### config.mk
export PLATFORM = ihp-sg13g2
export DESIGN_NAME = craft_state_register_flat
export DESIGN_NICKNAME = d
export VERILOG_FILES = /design/src/rtl/craft_pkg.sv /design/src/rtl/craft_state_register_if.sv /design/src/rtl/craft_permute_nibbles.sv /design/src/rtl/craft_state_register.sv /design/src/flat_wrapper.sv
export SDC_FILE = /design/constraint.sdc
export NUM_CORES = 1
export LEC_CHECK = 0
export BUFFER_PORTS_ARGS = -buffer_cell sg13g2_buf_4
export CORE_ASPECT_RATIO = 1.4
export CORE_UTILIZATION = 35
export CTS_CLUSTER_SIZE = 5
export DETAILED_ROUTE_END_ITERATION = 6
export PLACE_DENSITY = 0.66
export SLEW_MARGIN = 20
export SYNTH_ARGS = -nofsm -noshare
export SYNTH_HDL_FRONTEND = slang
export SYNTH_SLANG_ARGS = --single-unit
### constraint.sdc
create_clock -name clk -period 1.7 [get_ports clk]
set_input_delay 0.425 -clock clk [delete_from_list [all_inputs] [get_ports clk]]
set_output_delay 0.425 -clock clk [all_outputs]
set_load 0.02 [all_outputs]
### src/rtl/craft_pkg.sv
// craft_pkg: shared constants for the CRAFT datapath.
// Holds nibble/state geometry, the state-register mode encodings and the
// PermuteNibbles table. Used by craft_state_register (whose optional
// permute mode is enabled by CRAFT_STATE_PERM_EN) and craft_permute_nibbles.
package craft_pkg;

    localparam int NIB_W   = 4;
    localparam int STATE_W = 64;
    localparam int NUM_NIB = 16;

    // Mode select as seen on {CS1, CS0}.
    typedef enum logic [1:0] {
        MODE_ROTATE   = 2'b00,
        MODE_LOAD     = 2'b01,
        MODE_PERMUTE  = 2'b10,
        MODE_SHIFT_IN = 2'b11
    } mode_t;

    // PermuteNibbles table P packed nibble-first: P[0] sits in bits [63:60].
    // new[i] = old[P[i]]; P is an involution.
    localparam logic [STATE_W-1:0] PERM_TABLE = 64'hFCDE_A98B_6547_1230;

    // Source nibble index for destination nibble i.
    function automatic int perm_idx(input int i);
        logic [STATE_W-1:0] tbl;
        tbl = PERM_TABLE;
        return int'(tbl[STATE_W-1-NIB_W*i -: NIB_W]);
    endfunction

endpackage

### src/rtl/craft_state_register_if.sv
// craft_state_register_if: controller <-> state register bundle.
// There is no valid/ready pair here: the controller asserts ce for every
// cycle it wants an update and the register acts on that edge
// unconditionally (always ready, one-cycle latency); ce=0 is a hold.
interface craft_state_register_if;
    import craft_pkg::*;

    logic                 ce;
    logic [STATE_W-1:0]   plaintext;
    logic [NIB_W-1:0]     in;
    logic                 CS0;
    logic                 CS1;
    logic [NIB_W-1:0]     out;
    // Full register contents, exposed for observation and checking.
    logic [STATE_W-1:0]   state;

    modport master (
        output ce, plaintext, in, CS0, CS1,
        input  out, state
    );

    modport slave (
        input  ce, plaintext, in, CS0, CS1,
        output out, state
    );

endinterface

### src/rtl/craft_permute_nibbles.sv
// craft_permute_nibbles: combinational CRAFT PermuteNibbles on a 64-bit
// state, new[i] = old[P[i]]. Pure wiring; reusable by key-schedule and
// decryption paths.
module craft_permute_nibbles
    import craft_pkg::*;
(
    input  logic [STATE_W-1:0] din,
    output logic [STATE_W-1:0] dout
);

    for (genvar i = 0; i < NUM_NIB; i++) begin : g_nib
        localparam int SRC = perm_idx(i);
        // Route source nibble P[i] to destination nibble i.
        assign dout[STATE_W-1-NIB_W*i -: NIB_W] = din[STATE_W-1-NIB_W*SRC -: NIB_W];
    end

endmodule

### src/rtl/craft_state_register.sv
// craft_state_register: nibble-serial 64-bit CRAFT state register.
// Modes on {CS1,CS0} when ce=1: rotate, parallel load, shift-in, and
// (only with CRAFT_STATE_PERM_EN defined) single-cycle PermuteNibbles.
// Without the macro, mode 10 holds and no permutation logic exists.
// out is nibble 0 taken straight from the register.
module craft_state_register
    import craft_pkg::*;
(
    input  logic clk,
    input  logic rst_n,
    craft_state_register_if.slave bus
);

    logic [STATE_W-1:0] state_q;
    logic [STATE_W-1:0] state_d;
    mode_t              mode;

    assign mode = mode_t'({bus.CS1, bus.CS0});

`ifdef CRAFT_STATE_PERM_EN
    logic [STATE_W-1:0] perm_out;

    craft_permute_nibbles u_perm (
        .din  (state_q),
        .dout (perm_out)
    );
`endif

    // Next-state selection; ce=0 or an unsupported mode holds.
    always_comb begin
        state_d = state_q;
        if (bus.ce) begin
            case (mode)
                MODE_ROTATE:   state_d = {state_q[STATE_W-NIB_W-1:0], state_q[STATE_W-1 -: NIB_W]};
                MODE_LOAD:     state_d = bus.plaintext;
                MODE_SHIFT_IN: state_d = {state_q[STATE_W-NIB_W-1:0], bus.in};
`ifdef CRAFT_STATE_PERM_EN
                MODE_PERMUTE:  state_d = perm_out;
`else
                MODE_PERMUTE:  state_d = state_q;
`endif
                default:       state_d = state_q;
            endcase
        end
    end

    // State register with asynchronous clear.
    always_ff @(posedge clk or negedge rst_n) begin
        if (!rst_n) begin
            state_q <= '0;
        end else begin
            state_q <= state_d;
        end
    end

    assign bus.out   = state_q[STATE_W-1 -: NIB_W];
    assign bus.state = state_q;

endmodule

### src/flat_wrapper.sv
// flat-port wrapper written by rule: the top's interface ports become plain ports
module craft_state_register_flat import craft_pkg::*;
  (clk, rst_n, bus_ce, bus_plaintext, bus_in, bus_CS0, bus_CS1, bus_out, bus_state);
  craft_state_register_if bus_i ();
  input  logic clk;
  input  logic rst_n;
  input wire logic [$bits(bus_i.ce)-1:0] bus_ce;
  input wire logic [$bits(bus_i.plaintext)-1:0] bus_plaintext;
  input wire logic [$bits(bus_i.in)-1:0] bus_in;
  input wire logic [$bits(bus_i.CS0)-1:0] bus_CS0;
  input wire logic [$bits(bus_i.CS1)-1:0] bus_CS1;
  output wire logic [$bits(bus_i.out)-1:0] bus_out;
  output wire logic [$bits(bus_i.state)-1:0] bus_state;
  assign bus_i.ce = bus_ce;
  assign bus_i.plaintext = bus_plaintext;
  assign bus_i.in = bus_in;
  assign bus_i.CS0 = bus_CS0;
  assign bus_i.CS1 = bus_CS1;
  assign bus_out = bus_i.out;
  assign bus_state = bus_i.state;
  craft_state_register u_core (.clk(clk), .rst_n(rst_n), .bus(bus_i));
endmodule
**Word level (Yosys, flattened, before mapping)**

Cells that the tools add are included.

- Eq/ne operators: 3
- Reduce and logical (&&, ||, !) cells: 2
- Mux-type cells: 1
- Bitwise operators: 1

Operators with widths:

| kind | count |
|---|---|
| 64-bit case mux with 3 select lines | 1 |
| 2-bit equality test, second input constant | 2 |
| 2-bit by 1-bit equality test with 1-bit output, second input constant | 1 |
| 2-bit zero test | 1 |
| 2-bit AND reduction | 1 |
| 1-bit inverter | 1 |

- Register bits after elaboration: 64
- Word-level logic and storage cells: 8
- Output and inout port bits: 68
- Bits of input ports: 73

**Logic depth before layout (Yosys ltp)**

Gate-level depths: netlist of run 1.

- Depth in word-level cells: 3
- Depth in mapped cells: 6
- Mapped depth without buffers: 3

**Worst setup path before layout of run 1**

Ideal clock, no wire load.

- Kind: input -> register
- Start: input bus_CS1
- End: register u_core.state_q[60], in the netlist u_core.bus.state[60]
- Stages on the path: 6
- Required time: 1578 ps
- Data arrival time: 993 ps
- Buffers on the path: 3
- Slack: 585 ps
- Setup time: 122 ps
- Cell sequence: buf_8 > inv_2 > o21ai_1 > buf_8 > buf_8 > mux2_1

- Longest elaborated chain between the ends: 3
- Elaborated cells between the ends (all ways): 7
- Classes of those cells: eq/ne: 3; mux: 1; bitwise: 1; reduce/logical: 2

Ends and longest elaborated chain:

| item | RTL line | RTL |
|---|---|---|
| start: declaration | flat_wrapper.sv:11 | `input wire logic [$bits(bus_i.CS1)-1:0] bus_CS1;` |
| branches (longest 3 deep; another with 64-bit case mux with 3 select lines) | n/a |  |
| end signal: assignment | craft_state_register.sv:52 | `state_q <= state_d;` |
| end: declaration | craft_state_register.sv:14 | `logic [STATE_W-1:0] state_q;` |

Parallel ways; which one is timed is not known.
A chain may end at the register's enable or synchronous reset.

**Final worst setup path of run 1**

- Start: input bus_CS0
- End: register u_core.state_q[16], in the netlist u_core.bus.state[16]

- Longest elaborated chain between the ends: 3
- Elaborated cells between the ends (all ways): 7
- Classes of those cells: eq/ne: 3; mux: 1; bitwise: 1; reduce/logical: 2

Ends and longest elaborated chain:

| item | RTL line | RTL |
|---|---|---|
| start: declaration | flat_wrapper.sv:10 | `input wire logic [$bits(bus_i.CS0)-1:0] bus_CS0;` |
| branches (longest 3 deep; another with 64-bit case mux with 3 select lines) | n/a |  |

Parallel ways; which one is timed is not known.

==> results_dict.tcl, run 1 <==
set metrics [dict create \
    io_buffers 140 \
    totalPowerFinal_uw 6937 \
    final_common_cell "buf_4" \
    cts.clk_slew.worst_paths_ns 0.03 \
    cp-end-kind "flop" \
    synth_cell_types 10 \
    place.gp.congestion 0.5650 \
    viasPerCell 5.590 \
    cts_root_buf "buf_8" \
    antenna_found_initial 0 \
    ys_top_cells_by_area "dfrbpq_1, mux2_1, buf_8, or3_1, o21ai_1" \
    antennaDiodeCount 0 \
    taps 0 \
    dr.pass1.iters 4 \
    power_density_mw_per_mm2 804.8 \
    status "complete, but fails checks" \
    cp_cell_sequence "buf_4 > nor2b_2 > buf_2 > buf_1 > mux2_1 > mux2_1" \
    cts_resized 0 \
    hold_viol 0 \
    fmaxAchievable_ghz 0.8802 \
    synth_nets 300 \
    crit_fanout 8 \
    start_util_pct 35.83 \
    drv_fanout 1 \
    postPlaceCellArea_sq_mm 0.007871 \
    design_area_sq_mm 0.008620 \
    hpwl_microns 10650 \
    floorplan.rows 40 \
    max_stage_delay_ns 0.23 \
    die_width_microns 145.2 \
    overflow 0 \
    required_ns 1.88 \
    clock_latency_ns 0.30 \
    rsz0062_at_grt "no" \
    hp-class "primary input to flop" \
    critPathLaunchType "primary input" \
    ys_seq_area_share_pct 52.65 \
    first_global_vias 2627 \
    max_slew_margin_pct 90.72 \
    final_max_slew_viol_count 0 \
    arrival_ns 1.32 \
    ys_ff_latch 64 \
    ir_drop_v 0.006637 \
    cpMaxStageDelayCell "buf_1" \
    drive_gt1_share_pct 42.96 \
    crit_family "buffers and inverters" \
    core-area_sq_mm 0.01662 \
    cts_tree "built" \
    die_area_sq_mm 0.02750 \
    num_vias 2225 \
    finalNetCount 473 \
    worstSetupPathType "primary input to flop" \
    violations "max-fanout violations" \
    grt_max_degree 17 \
    ctsHoldBuffers 0 \
    synth_area_per_cell_sq_um 26.23 \
    setup_tns_ns 0 \
    finalCritPeriodShare_pct 66.83 \
    clockBufferDepth 2 \
    final_cell_mix "buf_4, mux2_1, dfrbpq_1, buf_1, buf_16" \
    maxCapViolations 0 \
    final.setup_skew_ns 0.005277 \
    detail_route.wl_per_cell_microns 32.64 \
    syn_area_sq_mm 0.005955 \
    cts_num_sinks 64 \
    syn_inst 227 \
    netlist.area_leader.share_pct 52.65 \
    ios 141 \
    final-setup-viol-count 0 \
    area_growth_pct 44.76 \
    cpMostUsedCell "mux2_1" \
    htree_levels 4 \
    p_leak_uw 0.5880 \
    synth_largest_area_cell "dfrbpq_1" \
    drtIter0Drc 106 \
    drc_errors 0 \
    cts_buffers 17 \
    ant_nets 0 \
    wl_microns 12990 \
    grt.total_usage_pct 6.720 \
    largest_register_ffs 64 \
    yosys_warnings 1 \
    worstMarginPinSlew_ns 0.2326 \
    grt_first_pass_wirelength_microns 19600 \
    critPathBufInv 3 \
    cts_setup_buffers 0 \
    die_y_microns 189.3 \
    fin_crit_ns 1.136 \
]
==> path summary, 6_finish.rpt <==
check,from,end,slack [ns],cells after the start
setup / recovery,bus_CS0,u_core.bus.state[16],0.56,6
hold / removal,bus_ce,u_core.bus.state[3],0.29,2
setup reg to reg,u_core.bus.state[60],u_core.bus.state[0],1.07,3
hold reg to reg,u_core.bus.state[1],u_core.bus.state[1],0.32,2
max in group asynchronous,rst_n,u_core.bus.state[22],0.94,3
min in group asynchronous,rst_n,u_core.bus.state[62],0.34,1
==> cell usage after synthesis, drive strengths merged <==
| library cell | instances |
|---|---|
| o21ai | 5 |
| dfrbpq | 64 |
| or3 | 4 |
| inv | 6 |
| buf | 19 |
| nor2b | 1 |
| a22oi | 4 |
| mux2 | 124 |
==> where the power goes <==
group | internal (uW) | switching, uW
clock network | 1410 | 527
logic | 1150 | 731
registers | 2790 | 337
total | 5340 | 1600
==> final cells by class <==
class / instances / area (sq um)
clock buffers: 17 / 749.3
fillers: 883 / 8000
inverters: 6 / 34.47
multi-input cells: 138 / 2402
flip-flops and latches: 64 / 3135
repair buffers: 173 / 2299
==> kinds of logic after synthesis <==
kind of cell    synth area share [%]
compound gates                 1.490
buf+inv                        7.008
flops                          52.65
mux                            37.78
simple gates                   1.066
==> layer usage <==
| layer | wire (microns) | global-route usage [%] | vias up |
|---|---|---|---|
| Metal1 | - | - | 1213 |
| Metal2 | 7010 | 16.56 | 1006 |
| Metal3 | 5966 | 10.98 | 6 |
| Metal4 | 13 | 0 | 0 |
| Metal5 | 0 | 0 | - |
==> through the flow <==
stage / hold WS [ns] / setup WS, ns / util, % / std cells
6_report: 0.2933 / 0.5639 / 51.87 / 398
3_3_place_gp: 0.3042 / 0.2782 / 47.36 / 381
3_5_place_dp: 0.3106 / 0.2399 / 47.36 / 381
2_1_floorplan: 0.3414 / 0.5845 / - / 227
5_1_grt: 0.2746 / 0.5061 / 51.87 / 398
4_1_cts: 0.2801 / 0.5574 / 51.87 / 398
==> worst register-to-register path: stages (launching register included) <==
cell and delay (ns):
dfrbpq_1 0.21, or3_1 0.15, o21ai_1 0.06, a22oi_1 0.08
No activity file was read; power rests on OpenSTA's default activity.
==> inputs of run 2 (changes only) <==
==> constraint.sdc (replaced) <==
create_clock -name clk -period 1.15 [get_ports clk]
set_input_delay 0.2875 -clock clk [delete_from_list [all_inputs] [get_ports clk]]
set_output_delay 0.2875 -clock clk [all_outputs]
set_load 0.02 [all_outputs]
==> results_dict.tcl, run 2 (synthesis results as in run 1) <==
set metrics [dict create \
    core-area_sq_mm 0.01662 \
    first_global_vias 2659 \
    power_density_mw_per_mm2 1154 \
    die_width_microns 145.2 \
    cts_num_sinks 64 \
    dr.pass1.iters 4 \
    worstSetupPathType "primary input to flop" \
    fillers 880 \
    cts_buffers 17 \
    fin_crit_ns 1.048 \
    clock_latency_ns 0.30 \
    r2r-end "u_core.bus.state[0]" \
    p_leak_uw 0.5749 \
    ir_drop_v 0.01260 \
    ctsHoldBuffers 0 \
    final_cell_mix "buf_4, mux2_1, dfrbpq_1, buf_1, buf_16" \
    final.setup_skew_ns 0.01196 \
    floorplan.rows 40 \
    viasPerCell 5.553 \
    hpwl_microns 10910 \
    min_from "bus_ce" \
    finalNetCount 484 \
    r2r-start "u_core.bus.state[60]" \
    whs_endpoint "u_core.bus.state[1]" \
    io_buffers 140 \
    cts.clk_slew.worst_paths_ns 0.03 \
    die_y_microns 189.3 \
    drv_fanout 1 \
    num_vias 2271 \
    critPathLaunchType "primary input" \
    fmaxAchievable_ghz 0.9546 \
    cts_tree "built" \
    grt_max_degree 17 \
    maxCapViolations 0 \
    drc_errors 0 \
    ff2ff_path_depth 3 \
    status "complete, but fails checks" \
    clockBufferDepth 2 \
    totalPowerFinal_uw 10310 \
    final_max_slew_viol_count 0 \
    cts_root_buf "buf_8" \
    worstMarginPinSlew_ns 0.2205 \
    rsz0062_at_grt "no" \
    wl_metal3_microns 6133 \
    die_area_sq_mm 0.02750 \
    htree_levels 4 \
    drive_gt1_share_pct 44.74 \
    wl_metal2_microns 7105 \
    ant_nets 0 \
    antenna_found_initial 0 \
    antennaDiodeCount 0 \
    drtIter0Drc 84 \
    violations "max-fanout violations" \
    whs_path_depth 2 \
    place.gp.congestion 0.5741 \
    overflow 0 \
    crit_fanout 8 \
    arrival_ns 1.22 \
    r2r_slack_ns 0.51 \
    hp-class "primary input to flop" \
    route.metal4.wl_microns 42 \
    final_common_cell "buf_4" \
    start_util_pct 35.83 \
    finalCritPeriodShare_pct 91.09 \
    area_growth_pct 50.03 \
    cts_resized 0 \
    ios 141 \
    detail_route.wl_per_cell_microns 32.47 \
    largest_register_ffs 64 \
    final-setup-viol-count 0 \
    cp-end-kind "flop" \
    required_ns 1.33 \
    hold_viol 0 \
    grt.total_usage_pct 6.822 \
    cts_setup_buffers 0 \
    grt_first_pass_wirelength_microns 20040 \
    taps 0 \
    setup_tns_ns 0 \
    max_slew_margin_pct 91.21 \
    wl_microns 13280 \
]
==> run 2: worst max path at each step <==
stage	from	to	slack, ns	depth (start not counted)
after global placement	bus_CS1	u_core.bus.state[52]	-0.04	6
final	bus_CS0	u_core.bus.state[35]	0.10	7
after global routing	bus_CS1	u_core.bus.state[27]	0.03	7
after detailed placement	bus_CS1	u_core.bus.state[27]	-0.21	7
after CTS	bus_CS0	u_core.bus.state[35]	0.1	7
after floorplan	bus_CS1	u_core.bus.state[60]	0.17	6
==> run 2: area by class of cell <==
cell class / count / area, sq um / share of cell area, %
Timing Repair Buffer: 184 / 2613 / 29.24
Multi-Input combinational cell: 138 / 2402 / 26.89
Sequential cell: 64 / 3135 / 35.09
Clock buffer: 17 / 749.3 / 8.387
Inverter: 6 / 34.47 / 0.3859
==> run 2: per-stage QoR <==
step / area (sq um) / util (%) / std cells / hold WS (ns) / setup slack, ns
floorplan: 5955 / - / 227 / 0.3414 / 0.1720
global placement: 8170 / 49.16 / 390 / 0.3005 / -0.04051
detailed placement: 8185 / 49.25 / 392 / 0.3188 / -0.2078
CTS: 8934 / 53.76 / 409 / 0.1534 / 0.09536
global route: 8934 / 53.76 / 409 / 0.1656 / 0.02589
finish: 8934 / 53.76 / 409 / 0.1652 / 0.1025
==> run 2: routing by layer <==
layer / global-route usage (%) / share of wire, % / up-vias
Metal1: - / - / 1240
Metal4: 0 / 0.32 / 0
Metal5: 0 / 0 / -
Metal2: 16.84 / 53 / 1021
Metal3: 11.12 / 46 / 10
==> run 2: power by group <==
| group | switching, uW | internal, uW |
|---|---|---|
| registers | 491 | 4120 |
| logic | 1110 | 1750 |
| clock network | 761 | 2080 |
| total | 2360 | 7950 |
==> run 2: critical path, stage by stage <==
cell and delay (ns):
buf_4 0.08, nor2b_2 0.13, buf_8 0.10, buf_8 0.07
buf_1 0.20, mux2_1 0.23, mux2_1 0.12
